This design was run with modified .lib files in place of the original ASAP7 PDK's. Gate delays, capacitances and power were changed (see the excerpt below), so these are not the results of the original ASAP7. The PDK's .lef, .gds and wire RC files are unchanged.

File: src/rtl/vec_pkg.sv
// Shared constants, state encoding and index-width helper for the vector multiplier slice.
// Combinational definitions only; no timing or backpressure of its own.
package vec_pkg;

   localparam int VEC_SIZE_DEF  = 8;
   localparam int ELEM_SIZE_DEF = 16;

   typedef enum logic [1:0] {
      ST_IDLE = 2'd0,
      ST_ELEM = 2'd1,
      ST_DOT  = 2'd2
   } vs_state_e;

   // Never returns 0, so an index bus is always at least one bit wide.
   function automatic int idx_width(input int n);
      return (n <= 2) ? 1 : $clog2(n);
   endfunction

endpackage

File: src/rtl/vector_result_streamer.sv
// Captures a result vector (+ dot word when VSTREAM_DOT_WORD_EN) on load, streams one word per handshake.
// Latency: load in cycle N gives element 0 valid in cycle N+1; a stalled sink holds every output stable.
// Loads while busy are dropped with a pulse; a load in the final-transfer cycle chains with no idle gap.
module vector_result_streamer
   import vec_pkg::*;
#(
   parameter  int VECTOR_SIZE  = VEC_SIZE_DEF,
   parameter  int ELEMENT_SIZE = ELEM_SIZE_DEF,
   localparam int IDX_W        = idx_width(VECTOR_SIZE)
) (
   input  logic                                 clk,
   input  logic                                 rst,
   input  logic                                 load,
   input  logic [ELEMENT_SIZE*VECTOR_SIZE-1:0]  result_in,
   input  logic [ELEMENT_SIZE-1:0]              dot_in,
   output logic                                 busy,
   output logic                                 load_drop,
   output logic [ELEMENT_SIZE-1:0]              out_data,
   output logic [IDX_W-1:0]                     out_index,
   output logic                                 out_is_dot,
   output logic                                 out_valid,
   input  logic                                 out_ready,
   output logic                                 out_last,
   output logic                                 done
);

   localparam logic [IDX_W-1:0] LAST_IDX = IDX_W'(VECTOR_SIZE - 1);

   vs_state_e                               state_q, state_d;
   logic [IDX_W-1:0]                        idx_q, idx_d;
   logic [ELEMENT_SIZE*VECTOR_SIZE-1:0]     cap_q, cap_d;
   logic [ELEMENT_SIZE-1:0]                 data_q, data_d;
   logic                                    valid_q, valid_d;
   logic                                    last_q, last_d;
   logic                                    drop_q, drop_d;
   logic                                    done_q, done_d;
   logic                                    xfer, final_xfer, accept;

`ifdef VSTREAM_DOT_WORD_EN
   logic [ELEMENT_SIZE-1:0]                 dot_q, dot_d;
   logic                                    isdot_q, isdot_d;
`else
   logic                                    unused_dot;
   assign unused_dot = ^dot_in;
`endif

   function automatic logic [ELEMENT_SIZE-1:0] elem_at(
      input logic [ELEMENT_SIZE*VECTOR_SIZE-1:0] v,
      input logic [IDX_W-1:0]                    i
   );
      elem_at = '0;
      for (int k = 0; k < VECTOR_SIZE; k++) begin
         if (i == IDX_W'(k)) elem_at = v[k*ELEMENT_SIZE +: ELEMENT_SIZE];
      end
   endfunction

   always_comb begin
      xfer       = valid_q & out_ready;
      final_xfer = xfer & last_q;
      accept     = load & ((state_q == ST_IDLE) | final_xfer);

      state_d = state_q;
      idx_d   = idx_q;
      cap_d   = cap_q;
      drop_d  = load & ~accept;
      done_d  = final_xfer;
`ifdef VSTREAM_DOT_WORD_EN
      dot_d   = dot_q;
`endif

      if (accept) begin
         cap_d   = result_in;
`ifdef VSTREAM_DOT_WORD_EN
         dot_d   = dot_in;
`endif
         idx_d   = '0;
         state_d = ST_ELEM;
      end else if (xfer) begin
         case (state_q)
            ST_ELEM: begin
               if (idx_q == LAST_IDX) begin
`ifdef VSTREAM_DOT_WORD_EN
                  state_d = ST_DOT;
`else
                  state_d = ST_IDLE;
`endif
                  idx_d = '0;
               end else begin
                  idx_d = idx_q + 1'b1;
               end
            end
            default: state_d = ST_IDLE;
         endcase
      end

      // Outputs are decoded from the next state so they can be registered.
      data_d  = '0;
      valid_d = 1'b0;
      last_d  = 1'b0;
`ifdef VSTREAM_DOT_WORD_EN
      isdot_d = 1'b0;
`endif
      case (state_d)
         ST_ELEM: begin
            valid_d = 1'b1;
            data_d  = elem_at(cap_d, idx_d);
`ifndef VSTREAM_DOT_WORD_EN
            last_d  = (idx_d == LAST_IDX);
`endif
         end
`ifdef VSTREAM_DOT_WORD_EN
         ST_DOT: begin
            valid_d = 1'b1;
            data_d  = dot_d;
            last_d  = 1'b1;
            isdot_d = 1'b1;
         end
`endif
         default: ;
      endcase
   end

   always_ff @(posedge clk or posedge rst) begin
      if (rst) begin
         state_q <= ST_IDLE;
         idx_q   <= '0;
         cap_q   <= '0;
         data_q  <= '0;
         valid_q <= 1'b0;
         last_q  <= 1'b0;
         drop_q  <= 1'b0;
         done_q  <= 1'b0;
`ifdef VSTREAM_DOT_WORD_EN
         dot_q   <= '0;
         isdot_q <= 1'b0;
`endif
      end else begin
         state_q <= state_d;
         idx_q   <= idx_d;
         cap_q   <= cap_d;
         data_q  <= data_d;
         valid_q <= valid_d;
         last_q  <= last_d;
         drop_q  <= drop_d;
         done_q  <= done_d;
`ifdef VSTREAM_DOT_WORD_EN
         dot_q   <= dot_d;
         isdot_q <= isdot_d;
`endif
      end
   end

   assign busy      = (state_q != ST_IDLE);
   assign load_drop = drop_q;
   assign out_data  = data_q;
   assign out_index = idx_q;
   assign out_valid = valid_q;
   assign out_last  = last_q;
   assign done      = done_q;
`ifdef VSTREAM_DOT_WORD_EN
   assign out_is_dot = isdot_q;
`else
   assign out_is_dot = 1'b0;
`endif

endmodule

File: config.mk
export PLATFORM = asap7
export DESIGN_NAME = vector_result_streamer
export DESIGN_NICKNAME = d
export VERILOG_FILES = /design/src/rtl/vec_pkg.sv /design/src/rtl/vector_result_streamer.sv
export SDC_FILE = /design/constraint.sdc
export NUM_CORES = 1
export LEC_CHECK = 0
export ABC_AREA = 1
export BUFFER_PORTS_ARGS = -buffer_cell BUFx4_ASAP7_75t_R
export CAP_MARGIN = 10
export CORE_AREA = 1 1 12.6 24.2
export CORNER = WC
export DETAILED_ROUTE_END_ITERATION = 6
export DIE_AREA = 0 0 13.6 25.2
export GPL_TIMING_DRIVEN = 0
export PLACE_DENSITY = 0.73
export SLEW_MARGIN = 20
export SYNTH_ARGS = -nofsm -noshare
export SYNTH_HDL_FRONTEND = slang
export SYNTH_SLANG_ARGS = --single-unit
export WC_NLDM_LIB_FILES = /design/modified/asap7sc7p5t_AO_RVT_SS_nldm_211120.lib /design/modified/asap7sc7p5t_INVBUF_RVT_SS_nldm_220122.lib /design/modified/asap7sc7p5t_OA_RVT_SS_nldm_211120.lib /design/modified/asap7sc7p5t_SIMPLE_RVT_SS_nldm_211120.lib /design/modified/asap7sc7p5t_SEQ_RVT_SS_nldm_220123.lib
File: constraint.sdc
# times in ps, capacitances in fF
create_clock -name clk -period 1830 [get_ports clk]
set_input_delay 366 -clock clk [delete_from_list [all_inputs] [get_ports clk]]
set_output_delay 366 -clock clk [all_outputs]
set_load 1 [all_outputs]
File: asap7_excerpts/config.mk
# Some lines of asap7/config.mk
# The design's config.mk overrides what is set with ?=.
export DONT_USE_CELLS          = *x1p*_ASAP7* *xp*_ASAP7*
export DONT_USE_CELLS          += SDF* ICG*
export IO_PLACER_H             ?= M4
export IO_PLACER_V             ?= M5
export PLACE_DENSITY ?= 0.60
export MIN_ROUTING_LAYER       ?= M2
export MIN_CLK_ROUTING_LAYER   ?= M4
export MAX_ROUTING_LAYER       ?= M7
File: asap7_excerpts/tech.lef
# Some lines of asap7/lef/asap7_tech_1x_201209.lef
LAYER M1
  TYPE ROUTING ;
  DIRECTION VERTICAL ;
  PITCH 0.036 ;
  WIDTH 0.018 ;
END M1
LAYER M2
  TYPE ROUTING ;
  DIRECTION HORIZONTAL ;
  WIDTH 0.018 ;
  PITCH 0.045 0.036 ;
END M2
LAYER M3
  TYPE ROUTING ;
  DIRECTION VERTICAL ;
  PITCH 0.036 ;
  WIDTH 0.018 ;
END M3
LAYER M4
  TYPE ROUTING ;
  DIRECTION HORIZONTAL ;
  PITCH 0.048 ;
  WIDTH 0.024 ;
END M4
LAYER M5
  TYPE ROUTING ;
  DIRECTION VERTICAL ;
  PITCH 0.048 ;
  WIDTH 0.024 ;
END M5
LAYER M6
  TYPE ROUTING ;
  DIRECTION HORIZONTAL ;
  PITCH 0.064 ;
  WIDTH 0.032 ;
END M6
LAYER M7
  TYPE ROUTING ;
  DIRECTION VERTICAL ;
  PITCH 0.064 ;
  WIDTH 0.032 ;
  TYPE ROUTING ;
  DIRECTION VERTICAL ;
END M7
# Some lines of asap7/lef/asap7sc7p5t_28_R_1x_220121a.lef
SITE asap7sc7p5t
  CLASS CORE ;
  SIZE 0.054 BY 0.270 ;
END asap7sc7p5t
File: asap7_excerpts/setRC.tcl
# Some lines of asap7/setRC.tcl
# kohm/um and fF/um, for estimates until the routed wires are extracted.
set_layer_rc -layer M2 -resistance 4.62311E-02 -capacitance 1.84542E-01
set_layer_rc -layer M3 -resistance 3.63251E-02 -capacitance 1.53955E-01
set_layer_rc -layer M4 -resistance 2.03083E-02 -capacitance 1.89434E-01
set_layer_rc -layer M5 -resistance 1.93005E-02 -capacitance 1.71593E-01
set_layer_rc -layer M6 -resistance 1.18619E-02 -capacitance 1.76146E-01
set_layer_rc -layer M7 -resistance 1.25311E-02 -capacitance 1.47030E-01
set_wire_rc -signal -resistance 3.23151E-02 -capacitance 1.73323E-01
set_wire_rc -clock -resistance 5.13971E-02 -capacitance 1.44549E-01
File: asap7_excerpts/modified/cells.lib
/* modified .lib: these are not the original PDK's values */
/* An excerpt, not the whole library; the values are the modified ones that the flow read. Cells:
   for some kinds of gate, the type with the most total area after synthesis of run 1. It also
   covers part of the worst setup path after layout of run 1. Delay tables are given for some arcs
   of that path, cut to the rows and columns near its slews and loads. The other tables are samples,
   cut to their first index points. All files have the units and conditions of the first. Everything
   else is left out. */
/* /design/modified/asap7sc7p5t_AO_RVT_SS_nldm_211120.lib (modified) */
library (asap7sc7p5t_AO_RVT_SS_nldm_211120) {
  delay_model : table_lookup;
  capacitive_load_unit (1,ff);
  leakage_power_unit : "1pW";
  time_unit : "1ps";
  voltage_unit : "1V";
  nom_voltage : 0.63;
  lu_table_template (delay_template_7x7_x1) {
    variable_1 : input_net_transition;
    variable_2 : total_output_net_capacitance;
  }
  cell (AO21x1_ASAP7_75t_R) {
    area : 0.08748;
    leakage_power () {
      value : 1898.73;
    }
    pin (Y) {
      direction : output;
      function : "(A1 * A2) + (B)";
      timing () {
        related_pin : "A1";
        timing_sense : positive_unate;
        timing_type : combinational;
        cell_rise (delay_template_7x7_x1) {
          index_1 ("5, 10");
          index_2 ("0.72, 1.44, 2.88");
          values ( \
            "40.9658, 49.683, 65.7436", \
            "43.0621, 51.7845, 67.8427" \
          );
        }
      }
    }
    pin (A1) {
      direction : input;
      capacitance : 0.493926;
    }
    pin (A2) {
      direction : input;
      capacitance : 0.507122;
    }
    pin (B) {
      direction : input;
      capacitance : 0.507975;
    }
  }
}
/* /design/modified/asap7sc7p5t_INVBUF_RVT_SS_nldm_220122.lib (modified) */
library (asap7sc7p5t_INVBUF_RVT_SS_nldm_211120) {
  lu_table_template (delay_template_7x7_x1) {
    variable_1 : input_net_transition;
    variable_2 : total_output_net_capacitance;
  }
  cell (BUFx2_ASAP7_75t_R) {
    area : 0.0729;
    leakage_power () {
      value : 2300.8;
    }
    pin (Y) {
      direction : output;
      function : "A";
    }
    pin (A) {
      direction : input;
      capacitance : 0.43559;
    }
  }
  cell (BUFx4_ASAP7_75t_R) {
    area : 0.10206;
    pin (Y) {
      direction : output;
      function : "A";
      timing () {
        related_pin : "A";
        timing_sense : positive_unate;
        timing_type : combinational;
        cell_fall (delay_template_7x7_x1) {
          index_1 ("5, 10");
          index_2 ("2.88, 5.76");
          values ( \
            "57.2458, 65.2409", \
            "59.543, 67.5346" \
          );
        }
      }
    }
    pin (A) {
      direction : input;
      capacitance : 0.439791;
    }
  }
  cell (INVx1_ASAP7_75t_R) {
    area : 0.04374;
    leakage_power () {
      value : 1378.96;
    }
    pin (Y) {
      direction : output;
      function : "!A";
    }
    pin (A) {
      direction : input;
      capacitance : 0.480376;
    }
  }
  cell (INVx2_ASAP7_75t_R) {
    area : 0.05832;
    pin (Y) {
      direction : output;
      function : "!A";
      timing () {
        related_pin : "A";
        timing_sense : negative_unate;
        timing_type : combinational;
        cell_rise (delay_template_7x7_x1) {
          index_1 ("10, 20, 40");
          index_2 ("1.44, 2.88");
          values ( \
            "19.0415, 27.319", \
            "25.1082, 33.7363", \
            "33.2406, 45.3146" \
          );
        }
      }
    }
    pin (A) {
      direction : input;
      capacitance : 0.920769;
    }
  }
}
/* /design/modified/asap7sc7p5t_OA_RVT_SS_nldm_211120.lib (modified) */
library (asap7sc7p5t_OA_RVT_SS_nldm_211120) {
  lu_table_template (delay_template_7x7_x1) {
    variable_1 : input_net_transition;
    variable_2 : total_output_net_capacitance;
  }
  cell (OA21x2_ASAP7_75t_R) {
    area : 0.10206;
    leakage_power () {
      value : 4317.53;
    }
    pin (Y) {
      direction : output;
      function : "(A1 * B) + (A2 * B)";
    }
    pin (A1) {
      direction : input;
      capacitance : 0.389884;
    }
    pin (A2) {
      direction : input;
      capacitance : 0.412622;
    }
    pin (B) {
      direction : input;
      capacitance : 0.404022;
    }
  }
  cell (OAI21x1_ASAP7_75t_R) {
    area : 0.11664;
    pin (Y) {
      direction : output;
      function : "(!A1 * !A2) + (!B)";
      timing () {
        related_pin : "A2";
        timing_sense : negative_unate;
        timing_type : combinational;
        cell_fall (delay_template_7x7_x1) {
          index_1 ("10, 20, 40");
          index_2 ("1.44, 2.88, 5.76");
          values ( \
            "23.181, 32.5859, 51.3603", \
            "27.1925, 36.5528, 55.3697", \
            "33.8664, 44.3831, 63.405" \
          );
        }
      }
    }
    pin (A1) {
      direction : input;
      capacitance : 0.781462;
    }
    pin (A2) {
      direction : input;
      capacitance : 0.664519;
    }
    pin (B) {
      direction : input;
      capacitance : 0.887346;
    }
  }
}
/* /design/modified/asap7sc7p5t_SIMPLE_RVT_SS_nldm_211120.lib (modified) */
library (asap7sc7p5t_SIMPLE_RVT_SS_nldm_211120) {
  lu_table_template (delay_template_7x7_x1) {
    variable_1 : input_net_transition;
    variable_2 : total_output_net_capacitance;
  }
  power_lut_template (power_template_7x7_x1) {
    variable_1 : input_transition_time;
    variable_2 : total_output_net_capacitance;
  }
  cell (AND2x2_ASAP7_75t_R) {
    area : 0.08748;
    leakage_power () {
      value : 2619.81;
    }
    pin (Y) {
      direction : output;
      function : "(A * B)";
      timing () {
        related_pin : "A";
        timing_sense : positive_unate;
        timing_type : combinational;
        cell_rise (delay_template_7x7_x1) {
          index_1 ("5, 10, 20");
          index_2 ("1.44, 2.88, 5.76");
          values ( \
            "36.2644, 43.5359, 56.343", \
            "38.0919, 45.3597, 58.1759", \
            "41.4491, 48.6943, 61.5064" \
          );
        }
      }
    }
    pin (A) {
      direction : input;
      capacitance : 0.496721;
    }
    pin (B) {
      direction : input;
      capacitance : 0.544331;
    }
  }
  cell (NAND2x1_ASAP7_75t_R) {
    area : 0.08748;
    leakage_power () {
      value : 2294.78;
    }
    pin (Y) {
      direction : output;
      function : "(!A) + (!B)";
      timing () {
        related_pin : "A";
        timing_sense : negative_unate;
        timing_type : combinational;
        cell_rise (delay_template_7x7_x1) {
          index_1 ("10, 20, 40");
          index_2 ("1.44, 2.88");
          values ( \
            "21.1507, 30.3732", \
            "24.6184, 33.8413", \
            "31.892, 41.2751" \
          );
        }
      }
      internal_power () {
        related_pin : "B";
        rise_power (power_template_7x7_x1) {
          index_1 ("5, 10");
          index_2 ("0.72, 1.44");
          values ( \
            "0.0898037, 0.0926127", \
            "0.0861155, 0.0896326" \
          );
        }
      }
    }
    pin (A) {
      direction : input;
      capacitance : 0.813911;
    }
    pin (B) {
      direction : input;
      capacitance : 0.813511;
    }
  }
  cell (NAND3x1_ASAP7_75t_R) {
    area : 0.16038;
    pin (Y) {
      direction : output;
      function : "(!A) + (!B) + (!C)";
      timing () {
        related_pin : "A";
        timing_sense : negative_unate;
        timing_type : combinational;
        cell_rise (delay_template_7x7_x1) {
          index_1 ("20, 40, 80, 160");
          index_2 ("1.44, 2.88, 5.76, 11.52");
          values ( \
            "23.7952, 33.3148, 51.8059, 88.0709", \
            "30.7475, 40.2734, 59.0614, 95.4167", \
            "41.1219, 53.7756, 73.2608, 109.053", \
            "55.6061, 72.9741, 99.6239, 139.329" \
          );
        }
      }
    }
    pin (A) {
      direction : input;
      capacitance : 1.06066;
    }
    pin (B) {
      direction : input;
      capacitance : 1.03058;
    }
    pin (C) {
      direction : input;
      capacitance : 0.984966;
    }
  }
  cell (NOR2x1_ASAP7_75t_R) {
    area : 0.08748;
    leakage_power () {
      value : 1582.46;
    }
    pin (Y) {
      direction : output;
      function : "(!A * !B)";
      timing () {
        related_pin : "B";
        timing_sense : negative_unate;
        timing_type : combinational;
        cell_fall (delay_template_7x7_x1) {
          index_1 ("20, 40, 80");
          index_2 ("2.88, 5.76, 11.52");
          values ( \
            "29.8414, 45.777, 77.2644", \
            "38.3406, 54.2919, 85.8432", \
            "52.4035, 71.6426, 103.193" \
          );
        }
      }
      internal_power () {
        related_pin : "B";
        rise_power (power_template_7x7_x1) {
          index_1 ("5, 10");
          index_2 ("0.72, 1.44, 2.88");
          values ( \
            "0.14325, 0.145335, 0.14648", \
            "0.13941, 0.14191, 0.144002" \
          );
        }
      }
    }
    pin (A) {
      direction : input;
      capacitance : 1.04363;
    }
    pin (B) {
      direction : input;
      capacitance : 1.06078;
    }
  }
  cell (TIEHIx1_ASAP7_75t_R) {
    area : 0.04374;
    leakage_power () {
      value : 1.56864;
    }
    pin (H) {
      direction : output;
      function : "1";
    }
  }
}
/* /design/modified/asap7sc7p5t_SEQ_RVT_SS_nldm_220123.lib (modified) */
library (asap7sc7p5t_SEQ_RVT_SS_nldm_220123) {
  lu_table_template (delay_template_7x7) {
    variable_1 : input_net_transition;
    variable_2 : total_output_net_capacitance;
  }
  power_lut_template (passive_power_template_7x1) {
    variable_1 : input_transition_time;
  }
  cell (DFFASRHQNx1_ASAP7_75t_R) {
    area : 0.37908;
    leakage_power () {
      value : 6607.24;
    }
    pin (QN) {
      direction : output;
      function : "IQN";
      timing () {
        related_pin : "CLK";
        timing_sense : non_unate;
        timing_type : rising_edge;
        cell_rise (delay_template_7x7) {
          index_1 ("5, 10");
          index_2 ("0.72, 1.44, 2.88");
          values ( \
            "116.887, 129.49, 150.388", \
            "119.742, 132.368, 153.26" \
          );
        }
      }
    }
    pin (CLK) {
      direction : input;
      capacitance : 0.425302;
      internal_power () {
        when : "(!D * !RESETN * !SETN * !QN)";
        rise_power (passive_power_template_7x1) {
          index_1 ("5, 10, 20");
          values ( \
            "0.161324, 0.160129, 0.158237" \
          );
        }
      }
    }
    pin (D) {
      direction : input;
      capacitance : 0.517255;
    }
    pin (RESETN) {
      direction : input;
      capacitance : 0.689944;
    }
    pin (SETN) {
      direction : input;
      capacitance : 1.00588;
    }
    ff (IQN,IQNN) {
      clear : "!SETN";
      clocked_on : "CLK";
      next_state : "!D";
      preset : "!RESETN";
    }
  }
}
Results with the modified .lib:
## The excerpt's cells in the synthesized netlist of run 1

Cells by type:

| cell type | number | total area (µm²) |
|---|---|---|
| DFFASRHQNx1 | 153 | 57.999 |
| NOR2x1 | 154 | 13.472 |
| NAND2x1 | 132 | 11.547 |
| NAND3x1 | 69 | 11.066 |
| OA21x2 | 60 | 6.124 |
| OAI21x1 | 50 | 5.832 |
| INVx1 | 128 | 5.599 |
| AND2x2 | 37 | 3.237 |
| AO21x1 | 34 | 2.974 |
| BUFx2 | 40 | 2.916 |
| INVx2 | 19 | 1.108 |
| TIEHIx1 | 1 | 0.044 |
| types not in the excerpt (14) | 72 | 8.923 |
| total | 949 | 130.841 |

## Slew, load and delay along the final worst setup path of run 1

Extracted parasitics: loads include the wires, and delays are computed at the effective capacitance, not at the whole load.

- Path kind: input -> register
- Arrival at the input port: 366.0 ps

Arc by arc:

| cell type | arc | edges | wire delay to the input (ps) | input slew (ps) | fanout | output load (fF) | arc delay (ps) | output arrival (ps) |
|---|---|---|---|---|---|---|---|---|
| BUFx4 | A->Y | fall->fall | 0.1 | 0.2 | 3 | 3.78 | 57.4 | 423.4 |
| INVx2 | A->Y | fall->rise | 0.3 | 33.0 | 1 | 1.09 | 27.8 | 451.5 |
| NOR2x1 | B->Y | rise->fall | 0.0 | 30.3 | 4 | 5.98 | 51.1 | 502.6 |
| NAND3x1 | A->Y | fall->rise | 0.4 | 93.6 | 2 | 2.97 | 57.6 | 560.6 |
| NAND2x1 | B->Y | rise->fall | 0.2 | 66.0 | 1 | 1.12 | 23.8 | 584.6 |
| NAND3x1 | A->Y | fall->rise | 0.1 | 26.7 | 3 | 3.74 | 41.0 | 625.7 |
| BUFx3 | A->Y | rise->rise | 0.3 | 70.7 | 10 | 11.28 | 90.6 | 716.5 |
| BUFx3 | A->Y | rise->rise | 3.9 | 91.8 | 10 | 12.01 | 100.2 | 820.7 |
| NAND3x1 | C->Y | rise->fall | 2.5 | 95.1 | 1 | 0.90 | 25.9 | 849.1 |
| NAND2x1 | A->Y | fall->rise | 0.1 | 28.2 | 1 | 1.56 | 28.3 | 877.5 |
| OAI21x1 | A2->Y | rise->fall | 0.3 | 34.2 | 1 | 2.21 | 37.2 | 915.1 |
| NAND3x1 | A->Y | fall->rise | 0.5 | 48.9 | 1 | 1.86 | 35.9 | 951.4 |
| NAND2x1 | B->Y | rise->fall | 0.5 | 45.1 | 1 | 1.01 | 20.0 | 971.9 |
| INVx2 | A->Y | fall->rise | 0.1 | 21.7 | 1 | 0.82 | 22.0 | 993.9 |

- Arrival: 994.0 ps
- Required time: 1932.8 ps
- Setup slack: 938.8 ps

Results with the modified .lib:
==> flow_summary.ini, run 1 <==
[status]
status = finished clean

[timing]
fin_skew_ps = 10.96
rsz0062_at_grt = false
drv_slew = 0
relSlewSlack_pct = 45.79
finalCriticalPeriod_ps = 891.2
hold_violations = 0
period_share_pct = 48.70
clock.fmax_ghz = 1.122
finalSetupViolCount = 0
worst_slew_pin_slew_ps = 173.5
whs_ps = 149.7

[clocking]
cts.hold.buffers_added = 0
cts_tree = built
cts_resized = 0
clkSinkCount = 153
htreeDepth = 4
cts_buffers = 17
cts-root-buf = BUFx8
postCtsSetupRepairBufs = 0
clk_pin_slew_ps = 27
clk_latency_ps = 162
clock_path_buffers = 2

[worst_setup_path]
cp-start-kind = primary input
required_ps = 1933
cp_data_arrival_time_ps = 994
path_class = in2reg
end_kind = flop
worstPathMaxFanout = 10

[route]
dr.pass1.iters = 3
wire_per_inst_um = 1.922
viasPerCell = 5.855
finalWirelength_um = 2819
drc_errors = 0
postRouteAntennaNets = 0
first_iter_violations = 83
num_vias = 8589

[floorplanning]
rows = 85
die-area_um2 = 342.7
core_um2 = 265.2
die_h_um = 25.20
ios = 173
start_util_pct = 49.33
die_x_um = 13.60

[min_path]
hp-class = reg2reg

[yosys]
synth_seq_cells = 153
syn_inst = 949
seq_area_frac_synth_pct = 44.33
ys_warn_count = 1
synth_area_um2 = 130.8
synth_flop_cell = DFFASRHQNx1
avgSynthCellArea_um2 = 0.1379
async_flop_share_pct = 100.0
ys_types = 26

[global_route]
grt_overflow = 0
track_usage_pct = 10.54
grt_pass1_vias = 8526
grt_start_max_net_pins = 20
grt_pass1_wl_um = 4397

[finish]
drive_above_1_share_pct = 32.07
area_delta_synth_final_pct = 27.85
post-route-util_pct = 63.07
diodes = 0
nets = 1433

[power_and_ir_drop]
p_leak_nw = 2533
vdd_drop_max_mv = 0.9056
pwr_density_cell_nw_per_um2 = 2983

[place]
hpwl_um = 2263
numPortBuffers = 155
finalWeightedCongestion = 0.5494

[flow_run]
maxCapViolCount = 0
==> synthesized netlist by cell type, types with 5 or more instances <==
cell | number | area [µm²]
DFFASRHQNx1 | 153 | 58.00
NAND2x2 | 7 | 1.021
NAND3x1 | 69 | 11.07
AOI21x1 | 5 | 0.5832
NAND2x1 | 132 | 11.55
INVx2 | 19 | 1.108
NOR2x1 | 154 | 13.47
AND2x2 | 37 | 3.237
BUFx6f | 11 | 1.604
AO21x1 | 34 | 2.974
BUFx3 | 27 | 2.362
BUFx2 | 40 | 2.916
OA21x2 | 60 | 6.124
OAI21x1 | 50 | 5.832
INVx1 | 128 | 5.599
==> where the power goes <==
| part | total [mW] | switching (mW) | internal, mW |
|---|---|---|---|
| Sequential | 0.117 | 0.0126 | 0.104 |
| Combinational | 0.301 | 0.188 | 0.111 |
| Clock | 0.0811 | 0.0309 | 0.0501 |
==> registers in the layout (all words and copies together) (netlist names) <==
| name | cells |
|---|---|
| out_valid | 1 |
| done | 1 |
| cap_q | 128 |
| load_drop | 1 |
| out_data | 16 |
| out_last | 1 |
| state_q | 2 |
| out_index | 3 |
==> routing by layer <==
metal | GRT usage, % | wire, µm | vias up | part of all wire, %
M7 | 0 | 0 | - | 0
M6 | 0 | 0 | 0 | 0
M5 | 3.790 | 125 | 2 | 4.4
M4 | 2.760 | 230 | 82 | 8.2
M3 | 23.49 | 1548 | 413 | 55
M2 | 21.08 | 915 | 4731 | 32
M1 | - | - | 3361 | -
==> critical path, stage by stage <==
cell and delay [ps]:
BUFx4 57, INVx2 28, NOR2x1 51, NAND3x1 58, NAND2x1 24, NAND3x1 41, BUFx3 91, BUFx3 100
NAND3x1 26, NAND2x1 28, OAI21x1 37, NAND3x1 36, NAND2x1 20, INVx2 22
==> final cells by class <==
cell class / count / area (µm²)
Inverter: 151 / 7.071
Timing Repair Buffer: 165 / 18.24
Clock inverter: 8 / 0.6707
Tie cell: 154 / 6.736
Sequential cell: 153 / 58.00
Clock buffer: 23 / 5.876
Fill cell: 1487 / 97.93
Multi-Input combinational cell: 559 / 57.71
Tap cell: 170 / 4.957
Buffer: 84 / 8.019
==> cell families after synthesis <==
group / Yosys count / share of synthesized area (%)
AOI/OAI and AO/OA: 151 / 12.01
and+or+nand+nor: 408 / 32.09
buffers and inverters: 235 / 11.50
DFF: 153 / 44.33
other: 2 / 0.06686
==> worst paths after layout <==
path                       slack, ps                 start                      to  depth (start not counted)
min                              150   cap_q[24]$_DFF_PP0_     cap_q[24]$_DFF_PP0_                          2
min in group asynchronous        263                   rst     cap_q[39]$_DFF_PP0_                          3
min reg2reg                      150   cap_q[24]$_DFF_PP0_     cap_q[24]$_DFF_PP0_                          2
max                              939             out_ready  out_data[11]$_DFF_PP0_                         14
max reg2reg                      987  state_q[1]$_DFF_PP0_  out_data[11]$_DFF_PP0_                         13
max in group asynchronous       1259                   rst     cap_q[73]$_DFF_PP0_                          7
==> placed cells by master (no fill, tap or decap), types with 6 or more instances in the layout <==
cell           n
INVx2         19
INVx1        127
BUFx3         27
OAI21x1       50
NAND3x1       69
AO21x1        34
OA21x2        60
NAND2x1      132
DFFASRHQNx1  153
BUFx2         43
BUFx4        155
BUFx4f         6
BUFx16f       16
NAND2x2        7
BUFx6f        12
NOR2x1       154
INVx4          9
TIEHIx1      153
AND2x2        37
BUFx12f        9
==> per-stage QoR <==
| stage | cell area (µm²) | std cells | power [mW] | TNS, ps | worst slack, ps |
|---|---|---|---|---|---|
| after detailed placement | 160.7 | 1436 | 0.4213 | 0 | 778.3 |
| after floorplan | 137.5 | 1101 | 0.3614 | 0 | 142.1 |
| final | 167.3 | 1467 | 0.4990 | 0 | 938.8 |
| after global routing | 167.3 | 1467 | 0.5228 | 0 | 921.3 |
| after global placement | 158.3 | 1426 | 0.4186 | -45961 | -312.5 |
| after CTS | 167.3 | 1467 | 0.5035 | 0 | 942.2 |
Power figures use the tool's default switching activity.
==> run 2: changes to the inputs <==
--- a/config.mk
+++ b/config.mk
@@ -13,7 +13,7 @@
 export DETAILED_ROUTE_END_ITERATION = 6
 export DIE_AREA = 0 0 13.6 25.2
 export GPL_TIMING_DRIVEN = 0
-export PLACE_DENSITY = 0.73
+export PLACE_DENSITY = 0.75
 export SLEW_MARGIN = 20
 export SYNTH_ARGS = -nofsm -noshare
 export SYNTH_HDL_FRONTEND = slang
==> constraint.sdc (replaced) <==
# times in ps, capacitances in fF
create_clock -name clk -period 740 [get_ports clk]
set_input_delay 148 -clock clk [delete_from_list [all_inputs] [get_ports clk]]
set_output_delay 148 -clock clk [all_outputs]
set_load 1 [all_outputs]
Results with the modified .lib:
==> flow_summary.ini, run 2 (synthesis results as in run 1) <==
[power_and_ir_drop]
switching_power_uw = 597.5
p_leak_nw = 2745
power_frac_comb_pct = 62.3
seqPwrFrac_pct = 22.1
p_sw_share_pct = 45.95
pwr_density_cell_nw_per_um2 = 7506
vdd_drop_max_mv = 2.251
clkPwrFrac_pct = 15.6
p_int_uw = 700.2

[route]
drc_errors = 0
finalWirelength_um = 2907
drt-m2-wl_um = 941
wire_per_inst_um = 1.946
dr.pass1.iters = 4
postRouteAntennaNets = 0
viasPerCell = 5.856
num_vias = 8749
first_iter_violations = 110
dr_wl_m4_um = 247
m3_length_um = 1578

[worst_setup_path]
setup.worst_path.start = state_q[1]$_DFF_PP0_
path_class = reg2reg
worstPathMaxFanout = 6
required_ps = 856
cp-start-kind = flop
cp_data_arrival_time_ps = 861
end_kind = flop
r2r_start = state_q[1]$_DFF_PP0_

[finish]
fill_cells = 1412
post-route-util_pct = 65.33
regMostFlops = cap_q
largest_register_ffs = 128
most-common-layout-cells = BUFx4, DFFASRHQNx1, TIEHIx1, NOR2x1, NAND2x1
drive_above_1_share_pct = 33.91
area_delta_synth_final_pct = 32.43
layout_commonest_cell = BUFx4
layout.cells.non_filler = 1494
diodes = 0
nets = 1459

[floorplanning]
core_um2 = 265.2
die_x_um = 13.60
rows = 85
start_util_pct = 49.33
ios = 173
die-area_um2 = 342.7
die_h_um = 25.20

[timing]
relSlewSlack_pct = 60.51
finalSetupViolCount = 5
worst_slew_pin_slew_ps = 126.4
drv_slew = 0
hold_violations = 0
clock.fmax_ghz = 1.342
period_share_pct = 100.7
rsz0062_at_grt = true
finalCriticalPeriod_ps = 745.2
fin_skew_ps = 12.70
setup_ws_ps = -5.227

[clocking]
clk_pin_slew_ps = 28
cts_buffers = 17
cts-root-buf = BUFx8
clk_latency_ps = 163
cts_tree = built
cts.hold.buffers_added = 0
htreeDepth = 4
clkSinkCount = 153
clock_path_buffers = 2

[place]
dp.cells = 1429
numPortBuffers = 155
hpwl_um = 2219
finalWeightedCongestion = 0.5513

[global_route]
grt_overflow = 0
grt_start_max_net_pins = 49
grt_pass1_wl_um = 4479
grt_pass1_vias = 8605
track_usage_pct = 10.76

[flow_run]
maxCapViolCount = 0

[min_path]
hp-class = in2async

[status]
status = finished with violations
failed_checks = setup timing
run 2: routing by layer:
layer,track usage (%),vias to the layer above
M1,-,3413
M2,21.68,4764
M3,23.66,476
M4,2.736,94
M5,4.260,2
M6,0,0
M7,0,-
run 2: critical path: stages, from the launching register on:
cell         delay [ps]
DFFASRHQNx1         165
BUFx3                73
NAND2x2              26
NAND2x2              19
NAND2x2              36
BUFx12f              60
BUFx12f              48
BUFx6f               49
NOR2x1               26
NOR2x1               32
NAND3x1              19
NAND2x1              26
OAI21x1              30
NAND3x1              38
NAND2x1              21
INVx2                21
run 2: final timing paths:
path	to	slack, ps	cells after the start
worst max-delay path	out_data[2]$_DFF_PP0_	-5	15
worst min-delay path	out_data[8]$_DFF_PP0_	14	2
worst max register to register	out_data[2]$_DFF_PP0_	-5	15
worst min register to register	cap_q[11]$_DFF_PP0_	149	3
max in group asynchronous	cap_q[0]$_DFF_PP0_	465	4
min in group clk	cap_q[29]$_DFF_PP0_	44	3
run 2: per-stage QoR:
step | setup TNS [ps] | hold WS [ps] | setup slack (ps) | area (µm²) | power [mW]
6_report | -9.024 | 14.40 | -5.227 | 173.3 | 1.301
5_1_grt | -369.4 | 8.285 | -30.57 | 173.3 | 1.356
4_1_cts | -0.6836 | 11.95 | -0.6836 | 172.1 | 1.294
3_5_place_dp | -1189 | 149.0 | -93.94 | 159.8 | 1.039
3_3_place_gp | -3650 | 148.0 | -85.62 | 158.4 | 1.030
2_1_floorplan | 0 | 145.1 | 0.7698 | 137.6 | 0.8898
run 2: power groups by stage:
stage | registers [mW] | clock network, mW | logic, mW
2_1_floorplan | 0.289 | 0 | 0.601
3_3_place_gp | 0.292 | 0 | 0.738
3_5_place_dp | 0.292 | 0 | 0.747
4_1_cts | 0.287 | 0.205 | 0.803
5_1_grt | 0.291 | 0.211 | 0.854
6_report | 0.287 | 0.203 | 0.811
run 2: final cells by class:
class                   count  area [µm²]  area share [%]
clock buffers              21       5.642           3.256
multi-input cells         559       58.07           33.52
flip-flops and latches    153       58.00           33.47
clock inverters            11       1.443          0.8331
well taps                 170       4.957           2.861
repair buffers            192       20.78           11.99
tie cells                 154       6.736           3.888
plain buffers              83       10.42           6.016
inverters                 151       7.217           4.165
run 2: what timing repair did:
item	in CTS	in global routing
endpoints found under the setup margin	16	16
gates cloned	6	1
endpoints found under the hold margin	0	0
setup buffers	19	8
pin swaps	20	8
gates resized for setup	67	6
==> run 3: changes to the inputs <==
--- a/config.mk
+++ b/config.mk
@@ -13,7 +13,8 @@
 export DETAILED_ROUTE_END_ITERATION = 6
 export DIE_AREA = 0 0 13.6 25.2
 export GPL_TIMING_DRIVEN = 0
-export PLACE_DENSITY = 0.75
+export PLACE_DENSITY = 0.73
+export SKIP_CTS_REPAIR_TIMING = 1
 export SLEW_MARGIN = 20
 export SYNTH_ARGS = -nofsm -noshare
 export SYNTH_HDL_FRONTEND = slang
==> constraint.sdc (replaced) <==
# times in ps, capacitances in fF
create_clock -name clk -period 781 [get_ports clk]
set_input_delay 156.2 -clock clk [delete_from_list [all_inputs] [get_ports clk]]
set_output_delay 156.2 -clock clk [all_outputs]
set_load 1 [all_outputs]
Results with the modified .lib:
==> flow_summary.ini, run 3 (synthesis results as in run 1) <==
[worst_setup_path]
r2r_setup_slack_ps = 18
cp_data_arrival_time_ps = 876
cp_cell_sequence = BUFx3 > NAND2x2 > OAI21x1 > NAND3x1 > NOR2x1 > NAND2x2 > INVx4 > BUFx4f > NAND2x1 > OAI21x1 > NAND3x1 > NAND2x1 > INVx2
path_buf_inv = 4
path_class = reg2reg
ff2ff_path_depth = 13
cp_slowest_cell = DFFASRHQNx1
crit_path_max_incr_delay_ps = 164
end_kind = flop
worstPathMaxFanout = 5
setup.worst_path.start = state_q[1]$_DFF_PP0_
path_delay_family = simple AND/OR/NAND/NOR gates
worstReg2RegEnd = out_data[11]$_DFF_PP0_
cp.depth = 13
r2r_start = state_q[1]$_DFF_PP0_
crit_end = out_data[11]$_DFF_PP0_
cp-start-kind = flop
required_ps = 895

[timing]
finalCriticalPeriod_ps = 762.7
worst_slew_pin_slew_ps = 132.5
period_share_pct = 97.66
relSlewSlack_pct = 58.60
fin_skew_ps = 12.72
rsz0062_at_grt = true
drv_slew = 0
clock.fmax_ghz = 1.311
setup_ws_ps = 18.31
hold_violations = 0
finalSetupViolCount = 0

[route]
dr.pass1.iters = 4
postRouteAntennaNets = 0
viasPerCell = 5.805
num_vias = 8667
drc_errors = 0
wire_per_inst_um = 1.937
finalWirelength_um = 2892
first_iter_violations = 137

[floorplanning]
die_x_um = 13.60
rows = 85
core_um2 = 265.2
die_h_um = 25.20
die-area_um2 = 342.7
ios = 173
start_util_pct = 49.33

[finish]
regMostFlops = cap_q
area_delta_synth_final_pct = 31.89
post-route-util_pct = 65.07
nets = 1460
diodes = 0
layout_commonest_cell = BUFx4
most-common-layout-cells = BUFx4, DFFASRHQNx1, TIEHIx1, NOR2x1, NAND2x1
largest_register_ffs = 128
drive_above_1_share_pct = 33.79

[place]
numPortBuffers = 155
finalWeightedCongestion = 0.5372
hpwl_um = 2216
post-place-ws_ps = -66.05

[clocking]
clk_pin_slew_ps = 27
cts_buffers = 17
clk_latency_ps = 163
clkSinkCount = 153
cts_tree = built
cts-root-buf = BUFx8
htreeDepth = 4
clock_path_buffers = 2

[global_route]
grt_start_max_net_pins = 48
track_usage_pct = 10.39
grt_pass1_wl_um = 4334
grt_overflow = 0
grt_pass1_vias = 8323

[power_and_ir_drop]
pwr_density_cell_nw_per_um2 = 7117
vdd_drop_max_mv = 2.105
p_leak_nw = 2740

[status]
status = finished clean

[min_path]
hp-class = in2async

[flow_run]
maxCapViolCount = 0
[run 3: cell types whose count changed in the layout (fill, tap and decap cells not counted), sizes merged]
cell     previous run  this run
BUF               296       298
CKINVDC             2         0
INV               160       159
[run 3: worst reg2reg max path, stage delays in order (launching register included)]
cell and delay, ps:
DFFASRHQNx1 164, BUFx3 77, NAND2x2 30, OAI21x1 47
NAND3x1 62, NOR2x1 56, NAND2x2 46, INVx4 35
BUFx4f 59, NAND2x1 23, OAI21x1 39, NAND3x1 34
NAND2x1 21, INVx2 22
[run 3: layout make-up]
type / count / area, µm²
flip-flops and latches: 153 / 58.00
fillers: 1511 / 92.64
clock inverters: 8 / 0.6853
tie cells: 154 / 6.736
repair buffers: 192 / 20.44
multi-input cells: 559 / 58.01
clock buffers: 22 / 5.803
inverters: 151 / 7.217
plain buffers: 84 / 10.72
well taps: 170 / 4.957
[run 3: through the flow]
step	area [µm²]	power [mW]	setup TNS, ps	std cells	hold slack [ps]
finish	172.6	1.228	0	1493	22.99
global route	172.6	1.283	-19.32	1493	16.25
detailed placement	159.7	0.9824	-862.9	1429	149.4
floorplan	137.5	0.8421	0	1101	145.1
CTS	166.2	1.174	-1034	1459	18.61
global placement	158.3	0.9747	-811.2	1426	148.1
[run 3: worst min path at each step]
stage	from	end	slack, ps	cells past startpoint
final	rst	out_data[9]$_DFF_PP0_	23	2
after global routing	rst	out_data[9]$_DFF_PP0_	16	2
after CTS	rst	cap_q[127]$_DFF_PP0_	19	2
after detailed placement	cap_q[1]$_DFF_PP0_	cap_q[1]$_DFF_PP0_	149	3
after global placement	cap_q[8]$_DFF_PP0_	cap_q[8]$_DFF_PP0_	148	3
after floorplan	cap_q[10]$_DFF_PP0_	cap_q[10]$_DFF_PP0_	145	3
[run 3: routing by layer]
| layer | wire length, µm | global-route usage (%) | vias to the layer above |
|---|---|---|---|
| M1 | - | - | 3413 |
| M2 | 934 | 20.51 | 4730 |
| M3 | 1577 | 22.83 | 431 |
| M4 | 235 | 2.938 | 93 |
| M5 | 145 | 4.307 | 0 |
| M6 | 0 | 0 | 0 |
| M7 | 0 | 0 | - |
[run 3: where the power goes]
group          total, mW  switching [mW]  internal, mW
clock              0.190          0.0733         0.117
combinational      0.766           0.456         0.308
sequential         0.272          0.0289         0.243
